<file path="src/rtl/ssd_scan_driver.sv">
// Four-digit time-multiplexed seven-segment driver for the CPU debug tap.
// Ports: clock, reset_n (async low); data_in/half_sel/data_valid/data_ready
// handshake into a pending buffer; blank_lz live blanking control;
// ssd_out = {anode[3:0], seg[6:0]} (seg = gfedcba); frame_done pulse.
module ssd_scan_driver #(
    parameter int DIV_WIDTH      = 16,
    parameter int DIV_MAX        = 49999,
    parameter bit SEG_ACTIVE_LOW = 1'b1
) (
    input  logic        clock,
    input  logic        reset_n,
    input  logic [31:0] data_in,
    input  logic        data_valid,
    output logic        data_ready,
    input  logic        half_sel,
    input  logic        blank_lz,
    output logic [10:0] ssd_out,
    output logic        frame_done
);

    localparam logic [DIV_WIDTH-1:0] DIV_TOP = DIV_WIDTH'(DIV_MAX);
    localparam logic [6:0] SEG_OFF = SEG_ACTIVE_LOW ? 7'h7F : 7'h00;

    logic [DIV_WIDTH-1:0] div_cnt_q, div_cnt_d;
    logic [1:0]           dig_q, dig_d;
    logic [31:0]          active_q, active_d;
    logic                 active_half_q, active_half_d;
    logic [31:0]          pend_q, pend_d;
    logic                 pend_half_q, pend_half_d;
    logic                 pend_full_q, pend_full_d;
    logic                 ready_q, ready_d;
    logic                 frame_done_q, frame_done_d;
    logic [10:0]          ssd_q, ssd_d;

    logic        tick;
    logic        boundary;
    logic        capture;
    logic [15:0] disp16;
    logic [15:0] upper16;
    logic        blank;
    logic [6:0]  seg_on;
    logic [6:0]  seg_drv;
    logic [3:0]  anode;

    function automatic logic [6:0] hex7(input logic [3:0] n);
        logic [6:0] s;
        case (n)
            4'h0: s = 7'h3F;
            4'h1: s = 7'h06;
            4'h2: s = 7'h5B;
            4'h3: s = 7'h4F;
            4'h4: s = 7'h66;
            4'h5: s = 7'h6D;
            4'h6: s = 7'h7D;
            4'h7: s = 7'h07;
            4'h8: s = 7'h7F;
            4'h9: s = 7'h6F;
            4'hA: s = 7'h77;
            4'hB: s = 7'h7C;
            4'hC: s = 7'h39;
            4'hD: s = 7'h5E;
            4'hE: s = 7'h79;
            default: s = 7'h71;
        endcase
        return s;
    endfunction

    always_comb begin
        tick     = (div_cnt_q == DIV_TOP);
        boundary = tick && (dig_q == 2'd3);
        capture  = data_valid && ready_q;

        div_cnt_d = tick ? '0 : div_cnt_q + 1'b1;
        dig_d     = tick ? dig_q + 2'd1 : dig_q;

        active_d      = active_q;
        active_half_d = active_half_q;
        pend_d        = pend_q;
        pend_half_d   = pend_half_q;
        pend_full_d   = pend_full_q;

        // Promotion only ever sees a word captured on an earlier edge.
        if (boundary && pend_full_q) begin
            active_d      = pend_q;
            active_half_d = pend_half_q;
            pend_full_d   = 1'b0;
        end
        if (capture) begin
            pend_d      = data_in;
            pend_half_d = half_sel;
            pend_full_d = 1'b1;
        end

        ready_d      = !pend_full_d;
        frame_done_d = boundary;

        disp16  = active_half_q ? active_q[31:16] : active_q[15:0];
        upper16 = disp16 >> {dig_q, 2'b00};
        // Digit 0 always lit so a zero value still shows "0".
        blank   = blank_lz && (dig_q != 2'd0) && (upper16 == 16'h0);
        seg_on  = blank ? 7'h00 : hex7(upper16[3:0]);
        seg_drv = SEG_ACTIVE_LOW ? ~seg_on : seg_on;
        anode   = ~(4'b0001 << dig_q);
        ssd_d   = {anode, seg_drv};
    end

    always_ff @(posedge clock or negedge reset_n) begin
        if (!reset_n) begin
            div_cnt_q     <= '0;
            dig_q         <= 2'd0;
            active_q      <= 32'h0;
            active_half_q <= 1'b0;
            pend_q        <= 32'h0;
            pend_half_q   <= 1'b0;
            pend_full_q   <= 1'b0;
            ready_q       <= 1'b1;
            frame_done_q  <= 1'b0;
            ssd_q         <= {4'hF, SEG_OFF};
        end else begin
            div_cnt_q     <= div_cnt_d;
            dig_q         <= dig_d;
            active_q      <= active_d;
            active_half_q <= active_half_d;
            pend_q        <= pend_d;
            pend_half_q   <= pend_half_d;
            pend_full_q   <= pend_full_d;
            ready_q       <= ready_d;
            frame_done_q  <= frame_done_d;
            ssd_q         <= ssd_d;
        end
    end

    assign data_ready = ready_q;
    assign frame_done = frame_done_q;
    assign ssd_out    = ssd_q;

endmodule

</file>
<file path="config.mk">
export PLATFORM = ihp-sg13g2
export DESIGN_NAME = ssd_scan_driver
export DESIGN_NICKNAME = d
export VERILOG_FILES = /design/src/rtl/ssd_scan_driver.sv
export SDC_FILE = /design/constraint.sdc
export NUM_CORES = 1
export LEC_CHECK = 0
export ABC_CLOCK_PERIOD_IN_PS = 3770
export CAP_MARGIN = 15
export CORE_ASPECT_RATIO = 1.5
export CORE_MARGIN = 17
export CORE_UTILIZATION = 35
export DETAILED_ROUTE_END_ITERATION = 16
export DONT_BUFFER_PORTS = 1
export PLACE_DENSITY = 0.49
export SETUP_SLACK_MARGIN = 0.1
export SLEW_MARGIN = 10
export SYNTH_ARGS = -nofsm -noshare
export SYNTH_HDL_FRONTEND = slang
export SYNTH_SLANG_ARGS = --single-unit
export TNS_END_PERCENT = 20
</file>
<file path="constraint.sdc">
create_clock -name clock -period 3.77 [get_ports clock]
set_input_delay 0.377 -clock clock [delete_from_list [all_inputs] [get_ports clock]]
set_output_delay 0.377 -clock clock [all_outputs]
set_load 0.02 [all_outputs]
</file>
# --- Word-level counts from Yosys, hierarchy flattened ---
# Memories as Yosys holds them, arrays and structs flattened.
# Index checks and enable logic that the tools add are counted.
totals:
  latch_bits: 0
  ramBits: 0
  mem_count: 1
  out_inout_bits: 13
  ff_bits: 98
  elab_cells: 32
  mem_bits_ro: 112
classes:
  reduce_logical: 8
  n_div: 0
  bitwise_logic: 2
  n_eq_ne: 2
  n_shift: 2
  mul: 0
  add_sub_neg: 2
  magnitude_cmp: 0
  n_mux: 5
memory_table:
  columns: ["memory", "depth", "word_bits", "read_ports", "rd_ports_with_merged_regs", "write_ports", "line_no", "source"]
  rows:
  - ["(no name shown)", 16, 7, 1, 0, 0, "47", "case (n)"]
op_table:
  columns: ["cell", "count"]
  rows:
  - ["16-bit two-way mux", 2]
  - ["16-bit by 1-bit adder with 16-bit output, second input constant", 1]
  - ["16-bit == test, second input constant", 1]
  - ["16-bit zero test", 1]
  - ["16-bit by 4-bit right shift with 16-bit output", 1]
  - ["7-bit two-way mux", 1]
  - ["7-bit NOT", 1]
  - ["1-bit logical AND", 5]
  - ["4-bit NOT", 1]
  - ["1-bit by 2-bit << shifter with 4-bit output, first input constant", 1]
  - ["2-bit by 1-bit adder with 2-bit output, second input constant", 1]
  - ["2-bit == test, second input constant", 1]
  - ["1-bit two-way mux", 2]
  - ["2-bit nonzero test", 1]
  - ["1-bit zero test", 1]

# --- Logic depth before layout (Yosys ltp) ---
# Gate-level depths: netlist (run 1).
logic_depth:
  word_depth: 6
  mapped_depth: 8
  ltp_nobuf: 6

# --- Worst setup path after synthesis (run 1) ---
# Ideal clock, no wire load.
synth_path:
  kind: "flip-flop to flip-flop"
  start: "reg div_cnt_q[0]"
  end: "reg active_half_q"
  setup_time_ns: 0.123
  path_stages_with_launch: 9
  required_time_ns: 3.647
  arrival_ns: 1.163
  slack_ns: 2.484
  path_cell_list: "dfrbpq_1 and4_1 buf_2 and4_1 buf_8 and3_1 buf_8 buf_16 mux2_2"
synth_via:
  elab_chain_cells: 3
synth_lines:
  columns: ["element", "line_no", "source"]
  rows:
  - ["start: declaration", "24", "logic [DIV_WIDTH-1:0] div_cnt_q, div_cnt_d;"]
  - ["start signal: assignment", "120", "div_cnt_q <= div_cnt_d;"]
  - ["16-bit == test", "69", "tick = (div_cnt_q == DIV_TOP);"]
  - ["1-bit logical AND", "70", "boundary = tick && (dig_q == 2'd3);"]
  - ["1-bit logical AND", "83", "if (boundary && pend_full_q) begin"]
  - ["end signal: assignment", "123", "active_half_q <= active_half_d;"]
  - ["end: declaration", "27", "logic active_half_q, active_half_d;"]
# No other way between the ends.
# A chain may end at the register's enable or synchronous reset.

# --- Worst setup path after layout (run 1) ---
layout_path:
  start: "reg active_half_q"
  end: "reg ssd_q[1] (netlist: ssd_out[1])"
layout_via:
  elab_chain_cells: 6
  elab_cells_between_ends: 7
  classes_between: "1 x shift; 2 x mux; 1 x bitwise; 2 x reduce/logical; 1 x memory"
layout_lines:
  columns: ["element", "line_no", "source"]
  rows:
  - ["16-bit two-way mux (*)", "97", "disp16 = active_half_q ? active_q[31:16] : active_q[15:0];"]
  - ["16-bit by 4-bit right shift with 16-bit output (*)", "98", "upper16 = disp16 >> {dig_q, 2'b00};"]
  - ["branches (longest 2 deep; another with memory read 16 x 7 bit)", null, null]
  - ["7-bit two-way mux (*)", "101", "seg_on = blank ? 7'h00 : hex7(upper16[3:0]);"]
  - ["7-bit NOT (*)", "102", "seg_drv = SEG_ACTIVE_LOW ? ~seg_on : seg_on;"]
  - ["end signal: assignment", "118", "ssd_q <= {4'hF, SEG_OFF};"]
  - ["end signal: assignment", "129", "ssd_q <= ssd_d;"]
  - ["end: declaration", "33", "logic [10:0] ssd_q, ssd_d;"]
# Every way passes the cells marked *.

==> metrics.md, run 1 <==
| Metric | Value |
|---|---|
| P per Cell Area | 281 nW/um^2 |
| Fin Clk Skew | a little over 0.004 ns |
| Worst hold-check path type | in -> async |
| Starting Density | 0.357 |
| TritonCTS clock tree | done |
| Slew headroom | 0.817 |
| Number of fill cells in the layout | 1313 |
| Total gr overflow | 0 |
| DRC | 0 |
| H-tree depth | 4 |
| Io pins | 50 |
| Drt pass-1 iters | 4 |
| Post-Route WL | roughly 12000 um |
| Mapped Avg Cell Area | between 20 and 25 um^2 |
| GRT Resource Usage Total | 0.0486 |
| FP Rows | 48 |
| Slew @ Worst Pin | approximately 0.46 ns |
| Setup CP Type | reg -> reg |
| CTS Root Cell | buf_8 |
| Share of post-route cells with drive strength above 1 | 0.0694 |
| Chip width | 157 um |
| RR Startpoint | active_half_q |
| End of the critical path | ssd_out[1] |
| CP Data Required Time | 3.94 ns |
| Leakage Power | ~900 nW |
| Fmax achieved | between 500 and 600 MHz |
| Warning count from the yosys run | 1 |
| GR peak layer | Metal2 |
| Max-fanout violation count | 1 |
| Final setup violation count | 0 |
| Synthesized Nets | ~350 |
| CP peak stage delay | approximately 0.33 ns |
| Crit-path cells | buf_1 -> mux2_2 -> mux4_1 -> or2_1 -> nor4_1 -> o21ai_1 |
| First-pass GRT wire length | about 18000 um |
| Most common cell after layout, fill and taps aside | dfrbpq_1 |
| Synthesized cell area | 7920 um^2 |
| Crit start category | flip-flop |
| CTS clk-pin slew, worst paths | 0.03 ns |
| Worst Reg-to-Reg Cells | 6 |
| Arr. time, crit path | 1.90 ns |
| CTS Buffer Depth | 2 |
| PortBufs | 0 |
| Synth cell types | 32 |
| Vias in the first global route | 2464 |
| Unrepaired setup endpoints after global routing | false |
| Metal3 usage | 0.0724 |
| Resized cells post-CTS | 0 |
| Vias | around 2.3k |
| Vias/cell | between 6 and 7 |
| Post-DP HPWL | 8410 um |
| Die Area | 34200 um^2 |
| Register bit count reported by yosys | 98 |
| CP Launch Point | active_half_q |
| Die Y | 218 um |
| Peak VDD IR | 2410 uV |
| Initial DRC Count | 121 |
| CTS buffer count | 17 |
| Post-Syn Instances | roughly 320 |
| RD Place Congestion | ~0.47 |
| GR Util Metal4 | 0 |
| Largest net degree at the start of global routing | 99 |
| Min cycle time layout | about 1.7 ns |
| Fin crit share | 0.459 |
| Diode count | 0 |
| Worst hold slack | ~0.19 ns |
| Post-cts hold buffer count | 0 |
| Wire per inst | 33.9 um |
| Initial antenna violation count | 0 |
| Synth Flop Type | dfrbpq_1 |
| Outcome | finished, violations left |
| Crit end category | flip-flop |
| Final Hold Fails | 0 |
| Max Slew Vio Count | 0 |
| Well Taps | 0 |
| Fin Setup TNS | 0 ns |
| Post-route ant nets | 0 |
| Crit path buffers/inverters | 1 |
| Number of max-cap violations | 0 |
| Most frequent cells in the layout | dfrbpq_1 (98), mux2_1 (69), inv_1 (32) |
| Sequential-to-total area share from yosys stat | 0.606 |
| Synth-to-Final Area Change | 7.12% |
| Clock Latency Late Sink | roughly 0.30 ns |
| # clock sinks | around 100 |
| Failing checks | max-fanout violations |
| Stages on worst setup path | 6 |
| CP max-delay cell | dfrbpq_1 |
| Top cell family by delay on the critical path | multiplexers |
| Critical path fanouts, max | 8 |
| R2r setup slk | 2.04 ns |
| Reg2reg end | ssd_out[1] |
| Routing usage on Metal2 | 0.127 |
| Postcts setup bufs | 0 |
| Placeable Area | 22200 um^2 |
| Final net count | about 370 |
==> layout make-up <==
class | instances | area (um^2) | area share
repair buffers | 13 | 94.3 | 0.0111
flip-flops and latches | 98 | 4800 | 0.566
inverters | 18 | 98.0 | 0.0115
clock buffers | 17 | 749 | 0.0883
clock inverters | 14 | 76.2 | 0.00898
multi-input cells | 186 | 2670 | 0.314
==> logic make-up (layout without fill, tap and decap cells) <==
| group | after synthesis | after routing | synth area share |
|---|---|---|---|
| xor gates and xnor gates | 16 | 16 | 0.0293 |
| and+or+nand+nor | 71 | 71 | 0.0813 |
| AOI/OAI and AO/OA | 18 | 18 | 0.0220 |
| buffers and inverters | 33 | 62 | 0.0572 |
| muxes | 81 | 81 | 0.204 |
| DFF | 98 | 98 | 0.606 |
==> stage by stage <==
step	instance area, um^2	util	power, mW	std cells	setup slack, ns
floorplan	7920	-	1.43	317	2.48
global placement	7660	0.345	1.43	315	2.05
detailed placement	7660	0.345	1.43	315	2.04
CTS	8490	0.382	2.40	346	2.04
global route	8490	0.382	2.44	346	1.94
finish	8490	0.382	2.38	346	2.04
==> worst register-to-register path, delay by kind of cell (launching register included) <==
kind / cells / stage delay, ns
mux: 2 / 0.53
simple gates: 2 / 0.36
flops: 1 / 0.33
buf+inv: 1 / 0.29
compound gates: 1 / 0.10
==> state kept, by name (all words and copies together) (netlist names) <==
signal,count
active_half_q,1
active_q,32
data_ready,1
dig_q,2
div_cnt_q,16
frame_done,1
pend_full_q,1
pend_half_q,1
pend_q,32
ssd_out,11
==> worst min path at each step <==
stage | from | endpoint | slack (ns) | cells after the start
after floorplan | div_cnt_q[3] | div_cnt_q[3] | 0.26 | 1
after global placement | div_cnt_q[3] | div_cnt_q[3] | 0.27 | 1
after detailed placement | div_cnt_q[3] | div_cnt_q[3] | 0.28 | 1
after CTS | data_valid | data_ready | 0.18 | 2
after global routing | data_in[20] | pend_q[20] | 0.18 | 1
final | reset_n | ssd_out[4] | 0.19 | 0
==> power by group <==
| part | switching, mW | internal [mW] |
|---|---|---|
| registers | 0.00671 | 1.41 |
| logic | 0.00163 | 0.00785 |
| clock network | 0.313 | 0.646 |
| total | 0.321 | 2.06 |
==> per-layer routing <==
metal   routed length [um]  share of wire
Metal2                6750           0.58
Metal3                4840           0.41
Metal4                 132          0.011
Metal5                   0              0
==> Yosys cell counts, drive strengths merged, types with 2 or more instances <==
cell type / n / area share
nor4: 3 / 0.0041
o21ai: 8 / 0.0092
nand2b: 6 / 0.0069
a22oi: 4 / 0.0055
nor2b: 5 / 0.0062
nand3b: 2 / 0.0032
inv: 18 / 0.012
nor3: 5 / 0.0057
xnor2: 11 / 0.020
and4: 3 / 0.0055
and2: 8 / 0.0092
a21oi: 5 / 0.0057
nand2: 16 / 0.015
xor2: 5 / 0.0092
nor2: 12 / 0.011
dfrbpq: 98 / 0.61
buf: 15 / 0.045
nand3: 6 / 0.0069
or4: 2 / 0.0039
mux4: 7 / 0.034
mux2: 74 / 0.17
Power figures use the tool's default switching activity.
==> run 2: changes to the inputs <==
- ABC_CLOCK_PERIOD_IN_PS: 3770 -> 1700
- clock period: 3.77 -> 1.7 ns (I/O delays scaled with it)
==> run 2 against run 1 <==
The run ends with negative hold slack, max-fanout violations unresolved. Non-clock buffer count increased by 43. Clock skew grew 0.00081 ns. Worst hold slack lost 0.21 ns. Fmax rose by 16%. Setup slack got worse by 1.8 ns. First-iteration DRC count fell by 25%. Via count rose by 2.1%. Die area unchanged. Largest cell class unchanged. Highest routed layer unchanged.
==> metrics.md, run 2 (same netlist as run 1, synthesis figures left out) <==
| Metric | Value |
|---|---|
| Largest regs | active_q (32), pend_q (32), div_cnt_q (16) |
| Initial antenna violation count | 0 (unchanged) |
| Cell Area, Placed | 7770 um^2 (+1.4%) |
| Vias/cell | 6.01 (-9.2%) |
| Slew headroom | 0.890 (+0.0740) |
| CTS buffer count | 17 (unchanged) |
| Starting Density | 0.357 (unchanged) |
| Peak VDD IR | 5060 uV (+110%) |
| Wire per inst | 30.3 um (-10%) |
| Worst hold-check path type | in -> async |
| CP Data Required Time | 1.86 ns (-2.08 ns) |
| Die Area | 34200 um^2 (unchanged) |
| Fin Setup TNS | 0 ns (unchanged) |
| Failing checks | negative hold slack, max-fanout violations |
| Most frequent cells in the layout | dfrbpq_1 (98), mux2_1 (69), dlygate4sd3_1 (34) |
| Arr. time, crit path | 1.65 ns (-0.25 ns) |
| Unrepaired setup endpoints after global routing | true |
| Min cycle time layout | 1.49 ns (-0.242 ns) |
| Clock Latency Late Sink | 0.30 ns (about the same) |
| Design Power | 5.32 mW (+120%) |
| Max-fanout violation count | 1 (unchanged) |
| CP peak stage delay | 0.28 ns (-0.05 ns) |
| PortBufs | 0 (unchanged) |
| Vias in the first global route | 2644 (+7.3%) |
| R2r setup slk | 0.21 ns (-1.83 ns) |
| Routing usage on Metal2 | 0.130 (+0.00333) |
| Io pins | 50 (unchanged) |
| Max Slew Vio Count | 0 (unchanged) |
| Fmax achieved | 672 MHz (+16%) |
| Critical path fanouts, max | 8 (unchanged) |
| Placeable Area | 22200 um^2 (unchanged) |
| H-tree depth | 4 (unchanged) |
| Total gr overflow | 0 (unchanged) |
| Finished layout cell area | 9150 um^2 (+7.8%) |
| Outcome | finished, violations left |
| Drt pass-1 iters | 4 (unchanged) |
| Initial DRC Count | 91 (-25%) |
| Largest net degree at the start of global routing | 99 (unchanged) |
| GRT Resource Usage Total | 0.0497 (+0.00115) |
| Fin Clk Skew | 0.00486 ns (+0.000813 ns) |
| Core Util, Final | 0.412 (+0.0298) |
| Slew @ Worst Pin | 0.275 ns (-0.185 ns) |
| Final setup violation count | 0 (unchanged) |
| Worst hold slack | -0.0123 ns (-0.205 ns) |
| # clock sinks | 98 (unchanged) |
| GR Util Metal4 | 0 (unchanged) |
| Worst Reg-to-Reg Cells | 6 (unchanged) |
| Fin crit share | 0.876 (+0.416) |
| FP Rows | 48 (unchanged) |
| Crit start category | flip-flop |
| First-pass GRT wire length | 18700 um (+4.2%) |
| Crit end category | flip-flop |
| Die Y | 218 um (unchanged) |
| CTS clk-pin slew, worst paths | 0.03 ns (about the same) |
| CP max-delay cell | dfrbpq_1 |
| RR Startpoint | active_half_q |
| Post-Route WL | 11800 um (+0.74%) |
| P per Cell Area | 582 nW/um^2 (+110%) |
| Final Hold Fails | 34 (+34) |
| Well Taps | 0 (unchanged) |
| Metal3 usage | 0.0739 (+0.00145) |
| Synth-to-Final Area Change | 15.5% |
| Setup CP Type | reg -> reg |
| Crit-path cells | buf_1 -> mux4_1 -> mux2_1 -> or2_1 -> a21o_1 -> o21ai_1 |
| Number of max-cap violations | 0 (unchanged) |
| Leakage Power | 880 nW (-3.8%) |
| Diode count | 0 (unchanged) |
| Reg2reg end | ssd_out[1] |
| Most common cell after layout, fill and taps aside | dfrbpq_1 |
| Post-route ant nets | 0 (unchanged) |
| CTS Root Cell | buf_8 |
| GR peak layer | Metal2 |
| DRC | 0 (unchanged) |
| Final net count | 414 (+12%) |
| Share of post-route cells with drive strength above 1 | 0.0823 (+0.0129) |
| TritonCTS clock tree | done |
| Postcts setup bufs | 0 (unchanged) |
| CTS Buffer Depth | 2 (unchanged) |
| RD Place Congestion | 0.485 (+2.6%) |
| Post-DP HPWL | 8550 um (+1.7%) |
| Chip width | 157 um (unchanged) |
| Vias | 2339 (+2.1%) |
==> run 2: cell types whose count changed in the layout (fill, tap and decap cells not counted), sizes merged <==
cell	before	now
dlygate4sd3	0	34
buf	30	39
==> run 2: cell type report <==
class	instances	area [um^2]
Clock buffer	17	749
Clock inverter	14	76.2
Fill cell	1303	13100
Inverter	18	98.0
Multi-Input combinational cell	186	2670
Sequential cell	98	4800
Timing Repair Buffer	56	757
==> run 2: worst max-delay path, delay by kind of cell, from the launching register on <==
kind	cells	cell delay, ns
muxes	2	0.46
and+or+nand+nor	1	0.18
DFF	1	0.28
AOI/OAI and AO/OA	2	0.23
buffers and inverters	1	0.19
==> run 2: layer usage <==
metal | wire [um] | share of wire
Metal5 | 0 | 0
Metal3 | 4790 | 0.41
Metal2 | 6950 | 0.59
Metal4 | 64 | 0.0054
==> run 2: worst max-delay path by stage <==
stage             startpoint             to  slack, ns  cells after the start
6_report       active_half_q     ssd_out[1]       0.21                      6
5_1_grt        active_half_q     ssd_out[1]       0.08                      6
4_1_cts         div_cnt_q[0]   active_q[16]       0.16                      5
3_5_place_dp    div_cnt_q[0]   active_q[20]       0.16                      5
3_3_place_gp    div_cnt_q[0]   active_q[18]       0.21                      5
2_1_floorplan   div_cnt_q[0]  active_half_q       0.41                      8
==> run 2: metrics by stage <==
step,std cells,setup WS (ns)
floorplan,317,0.414
global placement,324,0.211
detailed placement,324,0.162
CTS,389,0.158
global route,389,0.0754
finish,389,0.212
==> run 2: timing repair <==
action	4_1_cts	5_1_grt
endpoints found under the setup margin	0	17
hold buffers	34	0
endpoints found under the hold margin	35	0
resized for setup	0	1
==> run 2: power breakdown <==
| group | switching (mW) | internal [mW] |
|---|---|---|
| Combinational | 0.0103 | 0.0594 |
| Clock | 0.689 | 1.43 |
| Sequential | 0.0147 | 3.12 |
==> run 3: changes to the inputs <==
- CAP_MARGIN: 15 -> 20
- CORE_MARGIN: 17 -> 20
- RECOVER_POWER: default -> 100
==> run 3 against run 2 <==
The run still ends with negative hold slack, max-fanout violations unresolved. Final area down 0.14%. Wire length is 2.8% higher. Power grew 0.22%. First-iteration DRC count grew 18%. Critical path depth unchanged. Sequential cell count is the same. Fmax is 3.6% lower. Core utilization is 0.057 points lower. Combinational power increased by 2%. Non-clock buffer count down 1. Via count grew 4.1%. Critical path type unchanged. Highest routed layer unchanged.
==> metrics.md, run 3 (same netlist as run 1, synthesis figures left out) <==
| Metric | Value |
|---|---|
| FP Rows | 48 (unchanged) |
| Final setup violation count | 0 (unchanged) |
| Most common cell after layout, fill and taps aside | dfrbpq_1 |
| Vias | 2436 (+4.1%) |
| Crit start category | flip-flop |
| P per Cell Area | 584 nW/um^2 (+0.36%) |
| Sequential share of power | 0.587 (about the same) |
| Worst Reg-to-Reg Cells | 6 (unchanged) |
| Peak VDD IR | 5210 uV (+3.0%) |
| Io pins | 50 (unchanged) |
| Worst hold-check path type | in -> async |
| First-pass GRT wire length | 18500 um (-0.70%) |
| Fin Setup TNS | 0 ns (unchanged) |
| CP Launch Point | div_cnt_q[0] |
| Postcts setup bufs | 0 (unchanged) |
| Arr. time, crit path | 1.73 ns (+0.08 ns) |
| Setup CP Type | reg -> reg |
| Most frequent cells in the layout | dfrbpq_1 (98), mux2_1 (69), dlygate4sd3_1 (35) |
| Drt pass-1 iters | 4 (unchanged) |
| Failing checks | negative hold slack, max-fanout violations |
| R2r setup slk | 0.16 ns (-0.06 ns) |
| Vias in the first global route | 2700 (+2.1%) |
| H-tree depth | 4 (unchanged) |
| Placed Instances | 322 (-0.62%) |
| Final net count | 413 (-0.24%) |
| CTS Buffer Depth | 2 (unchanged) |
| Max-fanout violation count | 1 (unchanged) |
| Initial antenna violation count | 0 (unchanged) |
| Int Pwr | 4.61 mW (about the same) |
| Placeable Area | 22200 um^2 (unchanged) |
| CTS buffer count | 17 (unchanged) |
| Chip width | 163 um (+3.8%) |
| Initial DRC Count | 107 (+18%) |
| # clock sinks | 98 (unchanged) |
| Combinational share of power | 0.013 (about the same) |
| Final Hold Fails | 33 (-2.9%) |
| Leakage Power | 886 nW (+0.68%) |
| RD Place Congestion | 0.491 (+1.2%) |
| Largest net degree at the start of global routing | 99 (unchanged) |
| Worst hold slack | -0.0164 ns (-0.00406 ns) |
| Slew @ Worst Pin | 0.274 ns (-0.000687 ns) |
| Outcome | finished, violations left |
| Number of fill cells in the layout | 1289 (-1.1%) |
| Unrepaired setup endpoints after global routing | true |
| Net Sw Power | 725 uW (+1.4%) |
| Cell Area, Placed | 7760 um^2 (about the same) |
| Die Area | 36500 um^2 (+6.7%) |
| Largest regs | active_q (32), pend_q (32), div_cnt_q (16) |
| Area of the multi-input gates | 2680 um^2 (+0.27%) |
| DRC | 0 (unchanged) |
| CTS Root Cell | buf_8 |
| TritonCTS clock tree | done |
| Die Y | 224 um (+2.7%) |
| CP Data Required Time | 1.88 ns (+0.02 ns) |
| Number of max-cap violations | 0 (unchanged) |
| Max Slew Vio Count | 0 (unchanged) |
| Core Util, Final | 0.411 (-0.000572) |
| End of the critical path | active_q[9] |
| Finished layout cell area | 9140 um^2 (-0.14%) |
| RR Startpoint | div_cnt_q[0] |
| Total gr overflow | 0 (unchanged) |
| Final worst slack | 0.156 ns (-0.0555 ns) |
| Vias/cell | 6.28 (+4.4%) |
| Post-DP HPWL | 8780 um (+2.7%) |
| Share of post-route cells with drive strength above 1 | 0.0696 (-0.0127) |
| Power share of the clock group | 0.400 (about the same) |
| Dpl ws | 0.217 ns (+0.0549 ns) |
| Starting Density | 0.357 (unchanged) |
| Wire per inst | 31.3 um (+3.1%) |
| Fin Clk Skew | 0.0128 ns (+0.00796 ns) |
| Diode count | 0 (unchanged) |
| GRT Resource Usage Total | 0.0466 (-0.00314) |
| Crit end category | flip-flop |
| Slew headroom | 0.891 (about the same) |
| Min cycle time layout | 1.54 ns (+0.0555 ns) |
| Reg2reg end | active_q[9] |
| CTS clk-pin slew, worst paths | 0.03 ns (about the same) |
| PortBufs | 0 (unchanged) |
| Post-route ant nets | 0 (unchanged) |
| Fmax achieved | 648 MHz (-3.6%) |
| Well Taps | 0 (unchanged) |
| Post-Route WL | 12100 um (+2.8%) |
| Fin cells | 388 (-0.26%) |
| Sw Share | 0.136 (+0.00164) |
| Storage element area | 4800 um^2 (unchanged) |
| Fin crit share | 0.908 (+0.0327) |
| Critical path fanouts, max | 8 (unchanged) |
| Clock Latency Late Sink | 0.30 ns (about the same) |
| Synth-to-Final Area Change | 15.3% |
-- run 3: changes by cell type in the layout (fill, tap and decap cells not counted) --
cell           change
and3_1             +1
and3_2             -1
buf_1              +2
buf_2              -3
buf_8              -1
dlygate4sd3_1      +1
nor2b_1            +1
nor2b_2            -1
nor4_1             -1
nor4_2             +1
-- run 3: how the worst min path moves through the flow --
| stage | end | cells past startpoint |
|---|---|---|
| 3_3_place_gp | ssd_out[7] | 1 |
| 5_1_grt | ssd_out[4] | 0 |
| 4_1_cts | ssd_out[6] | 0 |
| 2_1_floorplan | div_cnt_q[3] | 1 |
| 6_report | ssd_out[6] | 0 |
| 3_5_place_dp | ssd_out[7] | 1 |
-- run 3: area by class of cell --
type | instances | area share
clock buffers | 17 | 0.0820
clock inverters | 14 | 0.00834
inverters | 18 | 0.0107
multi-input cells | 186 | 0.293
flip-flops and latches | 98 | 0.525
repair buffers | 55 | 0.0806
-- run 3: power by group through the flow --
stage	Sequential [mW]	Combinational, mW	Clock, mW
after floorplan	3.15	0.0200	0
after global placement	3.16	0.0209	0
after detailed placement	3.16	0.0213	0
after CTS	3.13	0.0704	2.18
after global routing	3.13	0.0764	2.27
final	3.13	0.0715	2.13
-- run 3: timing repair --
action / CTS / global route
resized for setup: 0 / 1
hold buffers: 34 / 1
endpoints found under the hold margin: 35 / 1
endpoints found under the setup margin: 0 / 2
-- run 3: worst max-delay path, cell delays in order (launching register included) --
cell      delay [ns]
dfrbpq_1        0.22
and4_1          0.25
and4_1          0.18
and3_1          0.20
buf_2           0.15
buf_1           0.22
mux2_1          0.20
-- run 3: metrics by stage --
step	hold slack, ns	power [mW]
5_1_grt	0.0215	5.48
4_1_cts	0.0363	5.38
2_1_floorplan	0.259	3.17
3_3_place_gp	0.262	3.18
6_report	-0.0164	5.34
3_5_place_dp	0.270	3.18
-- run 3: routing by layer --
layer,track usage,wire length [um],vias to the layer above
Metal5,0,0,-
Metal4,0,120,0
Metal3,0.0685,5080,29
Metal2,0.124,6930,1092
Metal1,-,-,1315
